===== config.mk =====
export PLATFORM = ihp-sg13g2
export DESIGN_NAME = masked_random_source
export DESIGN_NICKNAME = d
export VERILOG_FILES = /design/src/rtl/masked_random_source_pkg.sv /design/src/rtl/masked_random_source_xorshift32_lane.sv /design/src/rtl/masked_random_source.sv
export SDC_FILE = /design/constraint.sdc
export NUM_CORES = 1
export LEC_CHECK = 0
export ABC_AREA = 1
export ABC_CLOCK_PERIOD_IN_PS = 1130
export BUFFER_PORTS_ARGS = -buffer_cell sg13g2_buf_2
export CORE_MARGIN = 20
export CORE_UTILIZATION = 55
export CTS_BUF_LIST = sg13g2_buf_2 sg13g2_buf_4 sg13g2_buf_8
export DETAILED_ROUTE_END_ITERATION = 7
export PLACE_DENSITY = 0.81
export SLEW_MARGIN = 20
export SYNTH_ARGS = -nofsm -noshare
export SYNTH_HDL_FRONTEND = slang
export SYNTH_HIERARCHICAL = 1
export SYNTH_SLANG_ARGS = --single-unit

===== constraint.sdc =====
create_clock -name in_clock -period 1.13 [get_ports in_clock]
set_input_delay 0.0565 -clock in_clock [delete_from_list [all_inputs] [get_ports in_clock]]
set_output_delay 0.0565 -clock in_clock [all_outputs]
set_load 0.01 [all_outputs]

===== src/rtl/masked_random_source_pkg.sv =====
// Shared types and helpers for the masked S-box randomness source.
// Lane arithmetic (xorshift32 step, lane seeding) and bit/lane sizing functions.
package masked_random_source_pkg;

    typedef logic [31:0] rand_lane_t;

    typedef enum logic [1:0] {
        ST_UNSEEDED = 2'd0,
        ST_WARMUP   = 2'd1,
        ST_RUNNING  = 2'd2
    } src_state_t;

    localparam rand_lane_t LANE_GOLDEN = 32'h9E3779B9;

    // Fresh bits per masked inverter: 18 per pair of shares (DOM GF(2^8) inversion).
    function automatic int num_inv_random(input int num_shares);
        return 18 * ((num_shares * (num_shares - 1)) / 2);
    endfunction

    function automatic int num_rand_lanes(input int num_shares, input int num_consumers);
        return (num_consumers * num_inv_random(num_shares) + 31) / 32;
    endfunction

    function automatic rand_lane_t xorshift32_step(input rand_lane_t x);
        rand_lane_t y;
        y = x ^ (x << 13);
        y = y ^ (y >> 17);
        y = y ^ (y << 5);
        return y;
    endfunction

    // Per-lane decorrelation of the single seed word; zero is replaced inside the lane.
    function automatic rand_lane_t lane_seed(input rand_lane_t seed, input int idx);
        rand_lane_t mult;
        mult = LANE_GOLDEN * rand_lane_t'(idx + 1);
        return seed ^ mult;
    endfunction

endpackage


===== src/rtl/masked_random_source_xorshift32_lane.sv =====
// One xorshift32 lane register with load / step / hold control.
// A zero load value is replaced by 1 because zero is the generator's fixed point.
module xorshift32_lane
    import masked_random_source_pkg::*;
(
    input  logic       i_clk,
    input  logic       i_reset_n,
    input  logic       i_load,
    input  logic       i_step,
    input  rand_lane_t i_seed,
    output rand_lane_t o_state
);

    rand_lane_t r_state;

    // Lane state: reset clears, load has priority over step, otherwise hold.
    always_ff @(posedge i_clk) begin
        if (!i_reset_n) begin
            r_state <= 32'd0;
        end else if (i_load) begin
            r_state <= (i_seed == 32'd0) ? 32'd1 : i_seed;
        end else if (i_step) begin
            r_state <= xorshift32_step(r_state);
        end else begin
            r_state <= r_state;
        end
    end

    assign o_state = r_state;

endmodule


===== src/rtl/masked_random_source.sv =====
// Randomness producer for the masked S-box array: seeded xorshift32 lanes with warmup.
// Optional sticky health check enabled by defining MASKED_RANDOM_HEALTH_EN.
module masked_random_source
    import masked_random_source_pkg::*;
#(
    parameter  int NUM_SHARES    = 2,
    parameter  int NUM_CONSUMERS = 4,
    parameter  int WARMUP_CYCLES = 4,
    localparam int OUT_BITS      = NUM_CONSUMERS * num_inv_random(NUM_SHARES)
) (
    input  logic                in_clock,
    input  logic                in_reset,
    input  logic [31:0]         in_seed,
    input  logic                in_seed_valid,
    input  logic                in_enable,
    output logic [OUT_BITS-1:0] out_random,
    output logic                out_valid,
    output logic                out_error
);

    localparam int         LANES      = num_rand_lanes(NUM_SHARES, NUM_CONSUMERS);
    localparam logic [7:0] WARM_LIMIT = 8'(WARMUP_CYCLES);

    src_state_t            r_state;
    src_state_t            w_state_next;
    logic [7:0]            r_warm_cnt;
    logic [7:0]            w_warm_cnt_next;
    logic                  w_load;
    logic                  w_step;
    logic                  r_valid;
    logic                  r_error;
    logic                  w_error_next;
    rand_lane_t            w_lane [LANES];
    logic [LANES*32-1:0]   w_lanes_flat;
    logic                  w_unused_lane_bits;

    // Next-state, warmup counting and lane step/load control; a seed beats everything.
    always_comb begin
        w_state_next    = r_state;
        w_warm_cnt_next = r_warm_cnt;
        w_load          = in_seed_valid;
        w_step          = 1'b0;
        if (in_seed_valid) begin
            w_warm_cnt_next = 8'd0;
            w_state_next    = (WARM_LIMIT == 8'd0) ? ST_RUNNING : ST_WARMUP;
        end else begin
            case (r_state)
                ST_UNSEEDED: begin
                    w_state_next = ST_UNSEEDED;
                end
                ST_WARMUP: begin
                    w_step = 1'b1;
                    if (r_warm_cnt < WARM_LIMIT) begin
                        w_warm_cnt_next = r_warm_cnt + 8'd1;
                    end else begin
                        w_warm_cnt_next = r_warm_cnt;
                    end
                    if ((r_warm_cnt + 8'd1) >= WARM_LIMIT) begin
                        w_state_next = ST_RUNNING;
                    end else begin
                        w_state_next = ST_WARMUP;
                    end
                end
                ST_RUNNING: begin
                    w_step = in_enable;
                end
                default: begin
                    w_state_next = ST_UNSEEDED;
                end
            endcase
        end
    end

`ifdef MASKED_RANDOM_HEALTH_EN
    logic w_fault;

    // Health check: a seeded lane must never be zero nor stall while stepping.
    always_comb begin
        w_fault = 1'b0;
        for (int i = 0; i < LANES; i++) begin
            if ((r_state != ST_UNSEEDED) && (w_lane[i] == 32'd0)) begin
                w_fault = 1'b1;
            end else if (w_step && (xorshift32_step(w_lane[i]) == w_lane[i])) begin
                w_fault = 1'b1;
            end else begin
                w_fault = w_fault;
            end
        end
        w_error_next = in_seed_valid ? 1'b0 : (r_error | w_fault);
    end
`else
    assign w_error_next = 1'b0;
`endif

    // Control registers; out_valid is registered from the next-state decode.
    always_ff @(posedge in_clock) begin
        if (!in_reset) begin
            r_state    <= ST_UNSEEDED;
            r_warm_cnt <= 8'd0;
            r_valid    <= 1'b0;
            r_error    <= 1'b0;
        end else begin
            r_state    <= w_state_next;
            r_warm_cnt <= w_warm_cnt_next;
            r_valid    <= (w_state_next == ST_RUNNING) && !w_error_next;
            r_error    <= w_error_next;
        end
    end

    for (genvar gi = 0; gi < LANES; gi++) begin : g_lane
        xorshift32_lane u_lane (
            .i_clk     (in_clock),
            .i_reset_n (in_reset),
            .i_load    (w_load),
            .i_step    (w_step),
            .i_seed    (lane_seed(in_seed, gi)),
            .o_state   (w_lane[gi])
        );
        assign w_lanes_flat[gi*32 +: 32] = w_lane[gi];
    end

    // Lanes beyond OUT_BITS are generated but dropped by the truncation.
    assign w_unused_lane_bits = ^w_lanes_flat;

    assign out_random = w_lanes_flat[OUT_BITS-1:0];
    assign out_valid  = r_valid;
    assign out_error  = r_error;

endmodule


# Yosys cells after proc, flatten, opt, wreduce, memory -nomap -nowiden
# Cells that the tools add are included.
[op_classes] reduce_logical=6 order_cmp=2 add_sub_neg=1 n_eq_ne=3 bitwise=13 muxes=14
[ops] operator="$mux 32" n=9
[ops] operator="$xor 32x32->32" n=6
[ops] operator="$logic_not 32->1" n=3
[ops] operator="$xor 32x15->32" n=3
[ops] operator="$not 20->20" n=1
[ops] operator="$not 19->19" n=1
[ops] operator="$not 18->18" n=1
[ops] operator="$add 8x1->8 const B" n=1
[ops] operator="$ge 8x3->1 const B" n=1
[ops] operator="$lt 8x3->1 const B" n=1
[ops] operator="$eq 2x2->1 const B" n=2
[ops] operator="$mux 2" n=2
[ops] operator="$pmux 2 s2" n=1
[ops] operator="$eq 2x1->1 const B" n=1
[ops] operator="$pmux 1 s2" n=1
[ops] operator="$reduce_and 2->1" n=1
[ops] operator="$reduce_bool 2->1" n=1
[ops] operator="$reduce_or 2->1" n=1
[ops] operator="$mux 1" n=1
[ops] operator="$not 1->1" n=1
[word_totals] word_cells=45 out_inout_bits=74 inputBits=36 ff_bits=107

# Longest topological paths before layout
# Gate-level depths: netlist (run 1).
[logic_depth] depth_word=6 depth_mapped=9 mapped_depth_nobuf=8

# Hierarchy
# The synthesis (run 1) kept the hierarchy.
[modules_own_cells] mod="xorshift32_lane" n_inst=3 seq_area_each_um2=1567.6 cells_each=337 area_per_inst_um2=4473.1
[modules_own_cells] mod="masked_random_source" n_inst=1 seq_area_each_um2=489.9 cells_each=87 area_per_inst_um2=1048.7

# Worst setup path before layout (run 1)
# OpenSTA, ideal clock, no wires.
[synth_path] path_type="reg2reg" from="reg r_state[1]" to="reg g_lane[0].u_lane.r_state[26]" t_arrival_ns=1.076 period_less_slack_ns=1.202 setup_ns=0.126 path_buffers=1 path_slack_ns=-0.072 required_time_ns=1.004 stages_incl_launch_ff=9 cell_sequence="dfrbpq_1 > nand2b_2 > a21oi_1 > nand2_2 > inv_2 > buf_8 > o21ai_1 > a21o_1 > a21oi_1"
[synth_between] elab_chain_len=4 word_cells_on_any_way=5 cone_classes="2 x eq/ne; 2 x mux; 1 x reduce/logical"
[synth_rtl] item="start: declaration" line="masked_random_source.sv:24" source="src_state_t r_state;"
[synth_rtl] item="start signal: assignment" line="masked_random_source.sv:103" source="r_state <= w_state_next;"
[synth_rtl] item="$eq 2x2->1 / $eq 2x1->1 (equally long branches)" line="masked_random_source.sv:47" source="case (r_state)"
[synth_rtl] item="$pmux 1 s2 *" line="masked_random_source.sv:47"
[synth_rtl] item="$mux 1 *" line="masked_random_source.sv:43" source="if (in_seed_valid) begin"
[synth_rtl] item="named net w_step" line="masked_random_source.sv:29" source="logic w_step;"
[synth_rtl] item="$reduce_bool 2->1 (no line) *"
[synth_rtl] item="end signal: assignment" line="masked_random_source_xorshift32_lane.sv:21" source="r_state <= (i_seed == 32'd0) ? 32'd1 : i_seed;"
[synth_rtl] item="end signal: assignment" line="masked_random_source_xorshift32_lane.sv:23" source="r_state <= xorshift32_step(r_state);"
[synth_rtl] item="end signal: assignment" line="masked_random_source_xorshift32_lane.sv:25" source="r_state <= r_state;"
[synth_rtl] item="end: declaration" line="masked_random_source_xorshift32_lane.sv:14" source="rand_lane_t r_state;"
# The timed path passes the listed nets; every way through them passes the cells marked *.
# A chain may end at the register's enable or synchronous reset.

# Final worst setup path (run 1)
[layout_path] from="reg r_state[0]" to="reg g_lane[1].u_lane.r_state[4]"
[layout_between] elab_chain_len=4 word_cells_on_any_way=5 cone_classes="2 x eq/ne; 2 x mux; 1 x reduce/logical"
[layout_rtl] item="$eq 2x2->1 / $eq 2x1->1 (equally long branches)" line="masked_random_source.sv:47"
[layout_rtl] item="$pmux 1 s2 *" line="masked_random_source.sv:47"
[layout_rtl] item="$mux 1 *" line="masked_random_source.sv:43"
[layout_rtl] item="named net w_step" line="masked_random_source.sv:29"
[layout_rtl] item="$reduce_bool 2->1 (no line) *"
[layout_rtl] item="end signal: assignment" line="masked_random_source_xorshift32_lane.sv:21"
[layout_rtl] item="end signal: assignment" line="masked_random_source_xorshift32_lane.sv:23"
[layout_rtl] item="end signal: assignment" line="masked_random_source_xorshift32_lane.sv:25"
[layout_rtl] item="end: declaration" line="masked_random_source_xorshift32_lane.sv:14"
# Marked as above.

==> results of run 1 <==
-- metrics by stage --
step	instance area, um2	setup TNS [ns]	utilization [%]
2_1_floorplan	15220	0	-
3_3_place_gp	16550	-2.423	64.44
3_5_place_dp	16550	-2.305	64.44
4_1_cts	17010	-0.004500	66.24
5_1_grt	17610	-4.211	68.57
6_report	17610	-0.06180	68.57
-- logic make-up after synthesis --
| logic type | after synthesis | synth area share (%) |
|---|---|---|
| AND/OR/NAND/NOR | 449 | 24.59 |
| other | 5 | 0.2508 |
| flip-flops | 106 | 35.89 |
| AO/OA/AOI/OAI | 228 | 15.70 |
| XOR/XNOR | 144 | 14.45 |
| buffers and inverters | 166 | 9.117 |
-- routing by layer --
layer / share of wire, % / global-route usage [%] / vias up / routed length (um)
Metal1: - / - / 4253 / -
Metal2: 51 / 28.37 / 3867 / 18180
Metal3: 44 / 18.17 / 364 / 15730
Metal4: 5.6 / 0.2789 / 6 / 2001
Metal5: 0.21 / 0 / - / 77
-- worst register-to-register path: stages (launching register included) --
cell      delay, ns
dfrbpq_2       0.19
inv_2          0.03
nand3_1        0.09
a21oi_2        0.10
buf_8          0.11
buf_1          0.08
nor2_2         0.06
buf_8          0.11
buf_8          0.08
a22oi_1        0.09
a21oi_1        0.09
-- registers in the layout, indices dropped and copies added, names as in the netlist --
signal and cells:
r_state 2, r_warm_cnt 8, g_lane.u_lane/o_state 96
-- cell type report --
class / count / area (um2) / area share [%]
Tie cell: 107 / 776.6 / 4.410
Inverter: 126 / 714.9 / 4.059
Sequential cell: 106 / 5196 / 29.51
Multi-Input combinational cell: 821 / 7994 / 45.39
Clock buffer: 17 / 401.0 / 2.277
Timing Repair Buffer: 245 / 2495 / 14.17
Clock inverter: 6 / 32.66 / 0.1855
-- power by group --
| part | total (mW) | internal (mW) | switching [mW] |
|---|---|---|---|
| combinational | 2.20 | 0.903 | 1.29 |
| clock | 2.08 | 1.11 | 0.965 |
| sequential | 5.54 | 5.35 | 0.195 |
-- how the worst min path moves through the flow --
stage / from / to / slack, ns
floorplan: in_reset / r_state[0] / 0.15
global placement: r_warm_cnt[3] / r_warm_cnt[3] / 0.28
detailed placement: r_warm_cnt[3] / r_warm_cnt[3] / 0.28
CTS: in_reset / r_state[0] / 0.05
global route: in_seed[3] / g_lane[1].u_lane/o_state[3] / 0.02
finish: in_reset / r_state[0] / 0.06
-- placed cells by master, fill, tap and decap left out, types with 7 or more instances in the layout --
cell type  count
xnor2_1      117
nor2b_1        7
o21ai_1       19
dfrbpq_1     104
buf_8         39
nand2_2        8
buf_1         95
nand3_1       82
nor3_1         7
xor2_1        27
a22oi_1       93
inv_2          7
and2_1        12
buf_2        122
nand2_1      259
tiehi        106
a21oi_2       12
a21o_1         9
nor2_1        48
nand2b_1      13
a21oi_1       95
inv_1        122
-- what timing repair did --
item                       in CTS  in global routing
setup endpoints to repair      78                 89
gates resized for setup         1                 51
setup buffers                   1                 30
pin swaps                       1                 57
==> run_results.csv, run 1 <==
group,metric,value,unit
cts,clock_path_buffers,2,
worst_hold_path,hp-class,"in -> reg",
synthesis,synth_top_cell_by_area,"dfrbpq_1",
global_routing,overflow,0,
job,maxCapViolCount,0,
timing,fin_skew,0.01633,ns
final_layout,drive_gt1_share,14.36,%
setup_path,path_common_cell,"buf_8",
placement,dp_slack,-0.07535,ns
timing,min_period,1.155,ns
power,ir_drop,14770,uV
setup_path,r2r-end,"g_lane[1].u_lane/o_state[4]",
synthesis,seq_area_frac_synth,35.89,%
timing,rsz0062_at_grt,"yes",
setup_path,critPathLaunchType,"register",
final_layout,area_growth,21.69,%
setup_path,cp_max_fo,7,
drt,vias,8490,
synthesis,syn_area,14470,um2
setup_path,crit_path_max_incr_delay,0.19,ns
setup_path,path_cells,"inv_2 -> nand3_1 -> a21oi_2 -> buf_8 -> buf_1 -> nor2_2 -> buf_8 -> buf_8 -> a22oi_1 -> a21oi_1",
timing,max_slew_margin,87.48,%
drt,wire_per_inst,25.20,um
setup_path,timing.rr.start,"r_state[0]",
timing,hold_violations,0,
synthesis,yosys-top-cells-area,"dfrbpq_1, nand2_1, xnor2_1",
die,die_y,202.2,um
cts,cts_made_buffers,17,
synthesis,post-synth-top-count-cell,"nand2_1",
drt,drt_wl_total,35.98,mm
cts,htree_levels,4,
global_routing,grt_pass1_wl,54.30,mm
power,power,9.820,mW
synthesis,postSynthCellCount,1098,
synthesis,yosysWarnings,6,
global_routing,grt_pass1_vias,7973,
setup_path,crit_path_top_delay_cell,"dfrbpq_2",
synthesis,synth.distinct_cells,29,
setup_path,critPathTopFamily,"buffers and inverters",
drt,ant_nets,0,
drt,drt_iter0_drc,547,
die,core,25680,um2
die,die_area,40890,um2
global_routing,antenna_found_initial,0,
final_layout,fillers,1336,
timing,fin_ws,-0.02455,ns
global_routing,grt_max_degree,17,
setup_path,reg2reg_setup_slack,-0.02,ns
synthesis,synth_top_flop_cell,"dfrbpq_1",
timing,fin_crit_sh,102.2,%
final_layout,final_cells,1428,
placement,dp_cells,1374,
placement,dp_hpwl,28.24,mm
cts,postCtsHoldBufs,0,
worst_hold_path,holdPathStages,3,
die,start_util,56.35,%
timing,drv_fanout,1,
synthesis,synth.top_cells.by_count,"nand2_1, inv_1, xnor2_1",
power,leakage,595.4,nW
timing,hold_ws,0.06328,ns
final_layout,antenna_cells,0,
setup_path,worstPathArrival,1.28,ns
die,num_tap_cells,0,
synthesis,yosys_register_bits,106,
timing,slew_violations,0,
timing,setup_violations,7,
setup_path,required,1.25,ns
setup_path,cp-startpoint,"r_state[0]",
cts,cts.sink_count,106,
drt,dr.pass1.iters,5,
timing,timing.fmax,866.1,MHz
setup_path,ff2ff_path_depth,10,
run_status,failed_checks,"fanout limit, setup timing",
timing,tightest_slew,0.3140,ns
placement,portBuffers,108,
die,die_x,202.2,um
setup_path,crit_type,"reg -> reg",
die,fp-row-count,42,
placement,place_congestion,0.5306,
synthesis,syn-mean-instance-area,13.18,um2
cts,clk_latency,0.25,ns
setup_path,path_buf_inv,5,
run_status,status,"complete, but fails checks",
synthesis,yosysTopAreaCellShare,35.89,%
setup_path,path_depth,10,
setup_path,endpoint_kind,"register",
drt,post_drt_via_cell_ratio,5.945,
setup_path,setup.worst_path.end,"g_lane[1].u_lane/o_state[4]",
power,pwr_density_cell,557.6,nW/um2
global_routing,grt_util_all_layers,11.41,%
cts,cts_root_buf,"buf_8",
drt,drcViolationCount,0,
cts,cts_tree,"built",
cts,path_clk_slew,0.03,ns
final_layout,fin_nets,1460,
die,ios,110,
Note: power is estimated with default switching activity, not from simulation.
==> run 2: changes to the inputs <==
--- a/config.mk
+++ b/config.mk
@@ -5,16 +5,16 @@
 export SDC_FILE = /design/constraint.sdc
 export NUM_CORES = 1
 export LEC_CHECK = 0
-export ABC_AREA = 1
 export ABC_CLOCK_PERIOD_IN_PS = 1130
 export BUFFER_PORTS_ARGS = -buffer_cell sg13g2_buf_2
 export CORE_MARGIN = 20
-export CORE_UTILIZATION = 55
+export CORE_UTILIZATION = 49
 export CTS_BUF_LIST = sg13g2_buf_2 sg13g2_buf_4 sg13g2_buf_8
 export DETAILED_ROUTE_END_ITERATION = 7
-export PLACE_DENSITY = 0.81
+export PLACE_DENSITY = 0.74
 export SLEW_MARGIN = 20
 export SYNTH_ARGS = -nofsm -noshare
 export SYNTH_HDL_FRONTEND = slang
 export SYNTH_HIERARCHICAL = 1
 export SYNTH_SLANG_ARGS = --single-unit
+export TNS_END_PERCENT = 50
==> run_results.csv, run 2 <==
group,metric,value,unit
synthesis,seq_area_frac_synth,37.02,%
final_layout,final_util,64.22,%
drt,wire_per_inst,27.04,um
die,die_x,209.2,um
timing,setup_violations,64,
run_status,status,"complete, but fails checks",
die,die_area,43760,um2
timing,fin_skew,0.006504,ns
run_status,failed_checks,"fanout limit, setup timing",
drt,dr.pass1.iters,5,
global_routing,grt_util_metal2,25.81,%
setup_path,r2r-end,"g_lane[2].u_lane/o_state[7]",
setup_path,worstPathArrival,1.36,ns
die,start_util,49.91,%
cts,cts_tree,"built",
power,ir_drop,5734,uV
synthesis,synth_top_cell_by_area,"dfrbpq_1",
die,core,28100,um2
timing,fin_crit_sh,109.8,%
global_routing,overflow,0,
timing,fin_ws,-0.1107,ns
synthesis,yosysTopAreaCellShare,37.02,%
die,ios,110,
synthesis,synth_top_flop_cell,"dfrbpq_1",
final_layout,largest_register_ff_count,96,
die,fp-row-count,44,
synthesis,post-synth-top-count-cell,"xnor2_1",
synthesis,postSynthCellCount,943,
power,leakage,724.5,nW
timing,slew_violations,0,
drt,ant_nets,0,
synthesis,synth.distinct_cells,29,
placement,dp_hpwl,27.86,mm
die,num_tap_cells,0,
setup_path,crit_type,"reg -> reg",
drt,wl_metal2,17.86,mm
final_layout,final_cell_mix,"xnor2_1, buf_2, buf_1",
synthesis,yosys_register_bits,106,
timing,min_period,1.241,ns
synthesis,yosysWarnings,6,
drt,route.metal3.wl,15.55,mm
drt,drt_wl_total,35.29,mm
synthesis,yosys-top-cells-area,"dfrbpq_1, xnor2_1, xor2_1",
setup_path,cp-startpoint,"r_state[1]",
setup_path,critPathLaunchType,"register",
setup_path,required,1.25,ns
synthesis,synth.top_cells.by_count,"xnor2_1, dfrbpq_1, nand2_1",
final_layout,final_common_cell,"xnor2_1",
global_routing,grt_busiest_layer,"Metal2",
power,power,10.55,mW
timing,tightest_slew,0.2743,ns
setup_path,cp_max_fo,7,
worst_hold_path,hold_start,"in_seed[31]",
global_routing,grt_util_all_layers,10.52,%
timing,rsz0062_at_grt,"yes",
worst_hold_path,holdPathStages,3,
cts,cts_made_buffers,17,
final_layout,fillers,1515,
cts,htree_levels,4,
worst_hold_path,min_to,"g_lane[1].u_lane/o_state[31]",
final_layout,fin_nets,1328,
global_routing,grt_pass1_wl,52.70,mm
drt,drcViolationCount,0,
global_routing,grt_util_metal4,0.3828,%
timing,timing.fmax,806.0,MHz
synthesis,syn-mean-instance-area,14.87,um2
global_routing,antenna_found_initial,0,
setup_path,ff2ff_path_depth,10,
power,pwr_density_cell,584.8,nW/um2
job,maxCapViolCount,0,
final_layout,area_growth,28.68,%
drt,vias,7450,
placement,portBuffers,108,
final_layout,antenna_cells,0,
placement,place_congestion,0.5337,
global_routing,grt_max_degree,17,
cts,path_clk_slew,0.04,ns
drt,drt_iter0_drc,441,
timing,drv_fanout,1,
worst_hold_path,hp-class,"in -> reg",
final_layout,drive_gt1_share,19.69,%
timing,hold_violations,0,
cts,clk_latency,0.24,ns
setup_path,reg2reg_setup_slack,-0.11,ns
drt,post_drt_via_cell_ratio,5.709,
global_routing,use_metal3,16.86,%
timing,max_slew_margin,89.06,%
die,die_y,209.2,um
global_routing,grt_pass1_vias,7594,
cts,cts.sink_count,106,
setup_path,timing.rr.start,"r_state[1]",
cts,clock_path_buffers,2,
drt,metal4_wirelength,1.809,mm
synthesis,syn_area,14030,um2
cts,cts_root_buf,"buf_8",
setup_path,endpoint_kind,"register",
-- run 2: cell count changes after synthesis, sizes merged, moves of 12 or more --
cell,delta
a22oi,-93
mux2,+42
nor4,+18
a21oi,-28
nand2b,-13
inv,-86
nand3,-59
nand2,-162
xor2,+44
or2,+60
and4,+15
nor2,+12
xnor2,+21
o21ai,+35
-- run 2: kinds of logic (layout without fill, tap and decap cells) --
| kind of cell | count (synthesis) | count (layout) | synth area share (%) |
|---|---|---|---|
| compound gates | 137 | 137 | 9.004 |
| simple gates | 358 | 358 | 22.41 |
| buf+inv | 86 | 346 | 4.243 |
| mux | 42 | 42 | 5.433 |
| other cells | 5 | 107 | 0.2587 |
| xor+xnor | 209 | 209 | 21.63 |
| flops | 106 | 106 | 37.02 |
-- run 2: final cells by class --
class | count | area, um2 | area share (%)
Multi-Input combinational cell | 746 | 8500 | 47.10
Timing Repair Buffer | 274 | 2805 | 15.54
Inverter | 40 | 255.8 | 1.418
Clock buffer | 26 | 482.6 | 2.674
Clock inverter | 6 | 32.66 | 0.1810
Sequential cell | 106 | 5195 | 28.78
Tie cell | 107 | 776.6 | 4.303
-- run 2: layer usage --
metal   part of all wire, %  up-vias
Metal3                   44      283
Metal2                   51     3329
Metal4                  5.1        9
Metal1                    -     3829
Metal5                 0.18        -
-- run 2: timing repair --
item / in CTS / in global routing
pin swaps: 25 / 30
gates resized for setup: 33 / 63
setup buffers: 4 / 8
setup endpoints to repair: 79 / 90
hold buffers: 0 / 0
cloned: 0 / 0
-- run 2: critical path, stage by stage (launching register included) --
cell,delay [ns]
dfrbpq_2,0.19
nor2b_2,0.11
a21oi_2,0.07
nor2_2,0.08
buf_8,0.14
inv_8,0.05
buf_8,0.08
or2_1,0.10
mux2_1,0.12
xor2_1,0.10
a21oi_1,0.07
-- run 2: stage by stage --
stage                     hold WS (ns)  setup slack (ns)  cell area (um2)  cells  TNS [ns]
final                          0.04105           -0.1107            18050   1305    -2.624
after floorplan                 0.1596         -0.006204            14950   1045  -0.08954
after CTS                      0.01378          -0.09593            17510   1297    -2.371
after global routing           0.01583           -0.1909            18050   1305    -8.974
after global placement          0.2816          -0.06904            16800   1260    -1.732
after detailed placement        0.2790           -0.1536            16810   1261    -6.009
-- run 2: report_power, final --
part | internal (mW) | switching, mW
sequential | 5.41 | 0.231
clock | 1.27 | 1.02
combinational | 1.23 | 1.39
-- run 2: worst max-delay path by stage --
stage	to	slack, ns	depth (start not counted)
global placement	g_lane[2].u_lane/o_state[7]	-0.07	10
finish	g_lane[2].u_lane/o_state[7]	-0.11	10
global route	g_lane[2].u_lane/o_state[7]	-0.19	10
CTS	g_lane[1].u_lane/o_state[6]	-0.1	9
floorplan	g_lane[0].u_lane/o_state[6]	-0.006	9
detailed placement	g_lane[2].u_lane/o_state[18]	-0.15	9
==> run 3: changes to the inputs <==
--- a/config.mk
+++ b/config.mk
@@ -5,13 +5,13 @@
 export SDC_FILE = /design/constraint.sdc
 export NUM_CORES = 1
 export LEC_CHECK = 0
-export ABC_CLOCK_PERIOD_IN_PS = 1130
-export BUFFER_PORTS_ARGS = -buffer_cell sg13g2_buf_2
+export ABC_CLOCK_PERIOD_IN_PS = 1300
 export CORE_MARGIN = 20
 export CORE_UTILIZATION = 49
 export CTS_BUF_LIST = sg13g2_buf_2 sg13g2_buf_4 sg13g2_buf_8
 export DETAILED_ROUTE_END_ITERATION = 7
-export PLACE_DENSITY = 0.74
+export DONT_BUFFER_PORTS = 1
+export PLACE_DENSITY = 0.66
 export SLEW_MARGIN = 20
 export SYNTH_ARGS = -nofsm -noshare
 export SYNTH_HDL_FRONTEND = slang
==> constraint.sdc (replaced) <==
create_clock -name in_clock -period 1.3 [get_ports in_clock]
set_input_delay 0.065 -clock in_clock [delete_from_list [all_inputs] [get_ports in_clock]]
set_output_delay 0.065 -clock in_clock [all_outputs]
set_load 0.01 [all_outputs]
==> run_results.csv, run 3 (synthesized netlist as in run 2, its figures left out) <==
group,metric,value,unit
timing,tns,0,ns
cts,cts_made_buffers,17,
final_layout,fin_area,16250,um2
final_layout,drive_gt1_share,4.329,%
setup_path,endpoint_kind,"register",
power,ir_drop,30610,uV
setup_path,required,1.42,ns
timing,fin_skew,0.004897,ns
final_layout,final_cell_mix,"xnor2_1, tiehi, dfrbpq_1",
die,die_y,209.2,um
die,ios,110,
drt,drcViolationCount,0,
cts,clock_path_buffers,2,
placement,dpl-instance-area,15220,um2
setup_path,worstPathArrival,1.36,ns
die,start_util,49.91,%
die,die_x,209.2,um
global_routing,grt_max_degree,124,
placement,dp_slack,-0.04257,ns
timing,rsz0062_at_grt,"yes",
cts,clk_latency,0.24,ns
timing,min_period,1.234,ns
job,maxCapViolCount,0,
timing,setup_violations,0,
power,pwr_density_cell,529.3,nW/um2
timing,slew_violations,0,
cts,htree_levels,4,
global_routing,grt_util_all_layers,10.36,%
timing,tightest_slew,0.2702,ns
timing,max_slew_margin,89.22,%
cts,cts.sink_count,106,
die,core,28100,um2
worst_hold_path,min_to,"g_lane[0].u_lane/o_state[17]",
die,die_area,43760,um2
setup_path,critPathLaunchType,"register",
cts,path_clk_slew,0.04,ns
worst_hold_path,holdPathStages,2,
cts,cts_root_buf,"buf_8",
timing,fin_ws,0.06581,ns
setup_path,cp_max_fo,8,
final_layout,regArea,5195,um2
placement,place_congestion,0.5565,
worst_hold_path,hp-class,"in -> reg",
timing,timing.fmax,810.2,MHz
final_layout,final_util,57.83,%
worst_hold_path,hold_start,"in_reset",
timing,drv_fanout,1,
drt,ant_nets,0,
timing,hold_ws,-0.04271,ns
drt,post_drt_via_cell_ratio,5.939,
die,fp-row-count,44,
setup_path,timing.rr.start,"r_state[1]",
timing,fin_crit_sh,94.94,%
run_status,failed_checks,"hold timing, fanout limit",
timing,hold_violations,27,
setup_path,ff2ff_path_depth,10,
cts,cts_tree,"built",
final_layout,multiInputGateArea,8221,um2
drt,vias,6859,
final_layout,antenna_cells,0,
setup_path,reg2reg_setup_slack,0.07,ns
setup_path,crit_type,"reg -> reg",
placement,dp_hpwl,25.46,mm
final_layout,largest_register_ff_count,96,
power,leakage,806.2,nW
global_routing,antenna_found_initial,0,
placement,portBuffers,0,
final_layout,area_growth,15.87,%
global_routing,grt_pass1_vias,6891,
setup_path,r2r-end,"g_lane[2].u_lane/o_state[4]",
die,num_tap_cells,0,
final_layout,fin_nets,1187,
drt,drt_iter0_drc,486,
drt,dr.pass1.iters,5,
drt,wire_per_inst,29.79,um
global_routing,grt_pass1_wl,50.98,mm
global_routing,overflow,0,
final_layout,final_common_cell,"xnor2_1",
run_status,status,"complete, but fails checks",
final_layout,fillers,1610,
drt,drt_wl_total,34.41,mm
## run 3: routing by layer
metal / vias up / global-route usage [%] / part of all wire [%] / routed length, um
Metal4: 10 / 0 / 3.0 / 1020
Metal1: 3527 / - / - / -
Metal5: - / 0 / 0.12 / 40
Metal3: 163 / 17.17 / 47 / 16220
Metal2: 3159 / 25.11 / 50 / 17130
## run 3: power breakdown
group	internal [mW]	switching (mW)
Clock	0.970	0.861
Combinational	0.880	0.945
Sequential	4.70	0.246
## run 3: through the flow
| stage | instances | hold slack [ns] | total power [mW] |
|---|---|---|---|
| 3_5_place_dp | 1099 | 0.1808 | 6.697 |
| 2_1_floorplan | 1045 | 0.1681 | 6.287 |
| 4_1_cts | 1152 | 0.001665 | 8.603 |
| 6_report | 1155 | -0.04271 | 8.602 |
| 3_3_place_gp | 1099 | 0.1793 | 6.672 |
| 5_1_grt | 1155 | 0.001349 | 8.923 |
## run 3: how the worst max path moves through the flow
stage / start / to / cells past startpoint
final: r_state[1] / g_lane[2].u_lane/o_state[4] / 10
after global routing: r_state[1] / g_lane[0].u_lane/o_state[1] / 11
after CTS: r_state[1] / g_lane[1].u_lane/o_state[7] / 9
after detailed placement: r_state[1] / g_lane[1].u_lane/o_state[13] / 9
after global placement: r_state[1] / g_lane[1].u_lane/o_state[13] / 9
after floorplan: r_state[1] / g_lane[0].u_lane/o_state[22] / 9
## run 3: final cells by class
type,instances,area share [%]
clock buffers,17,2.467
clock inverters,6,0.2010
inverters,40,1.373
multi-input cells,746,50.59
flip-flops and latches,106,31.96
tie cells,107,4.778
repair buffers,133,8.630
## run 3: worst max-delay path, stage by stage (launching register included)
cell,delay (ns)
dfrbpq_2,0.20
nor2b_2,0.12
a21oi_2,0.07
nor2_2,0.07
buf_8,0.10
buf_2,0.13
buf_2,0.13
nand2_1,0.07
xnor2_1,0.11
a21oi_1,0.09
nor2_1,0.04
## run 3: timing repair
item	4_1_cts	5_1_grt
endpoints found under the hold margin	43	1
gates resized for setup	3	14
endpoints found under the setup margin	41	66
setup buffers	0	1
hold buffers	30	1
pin swaps	0	2
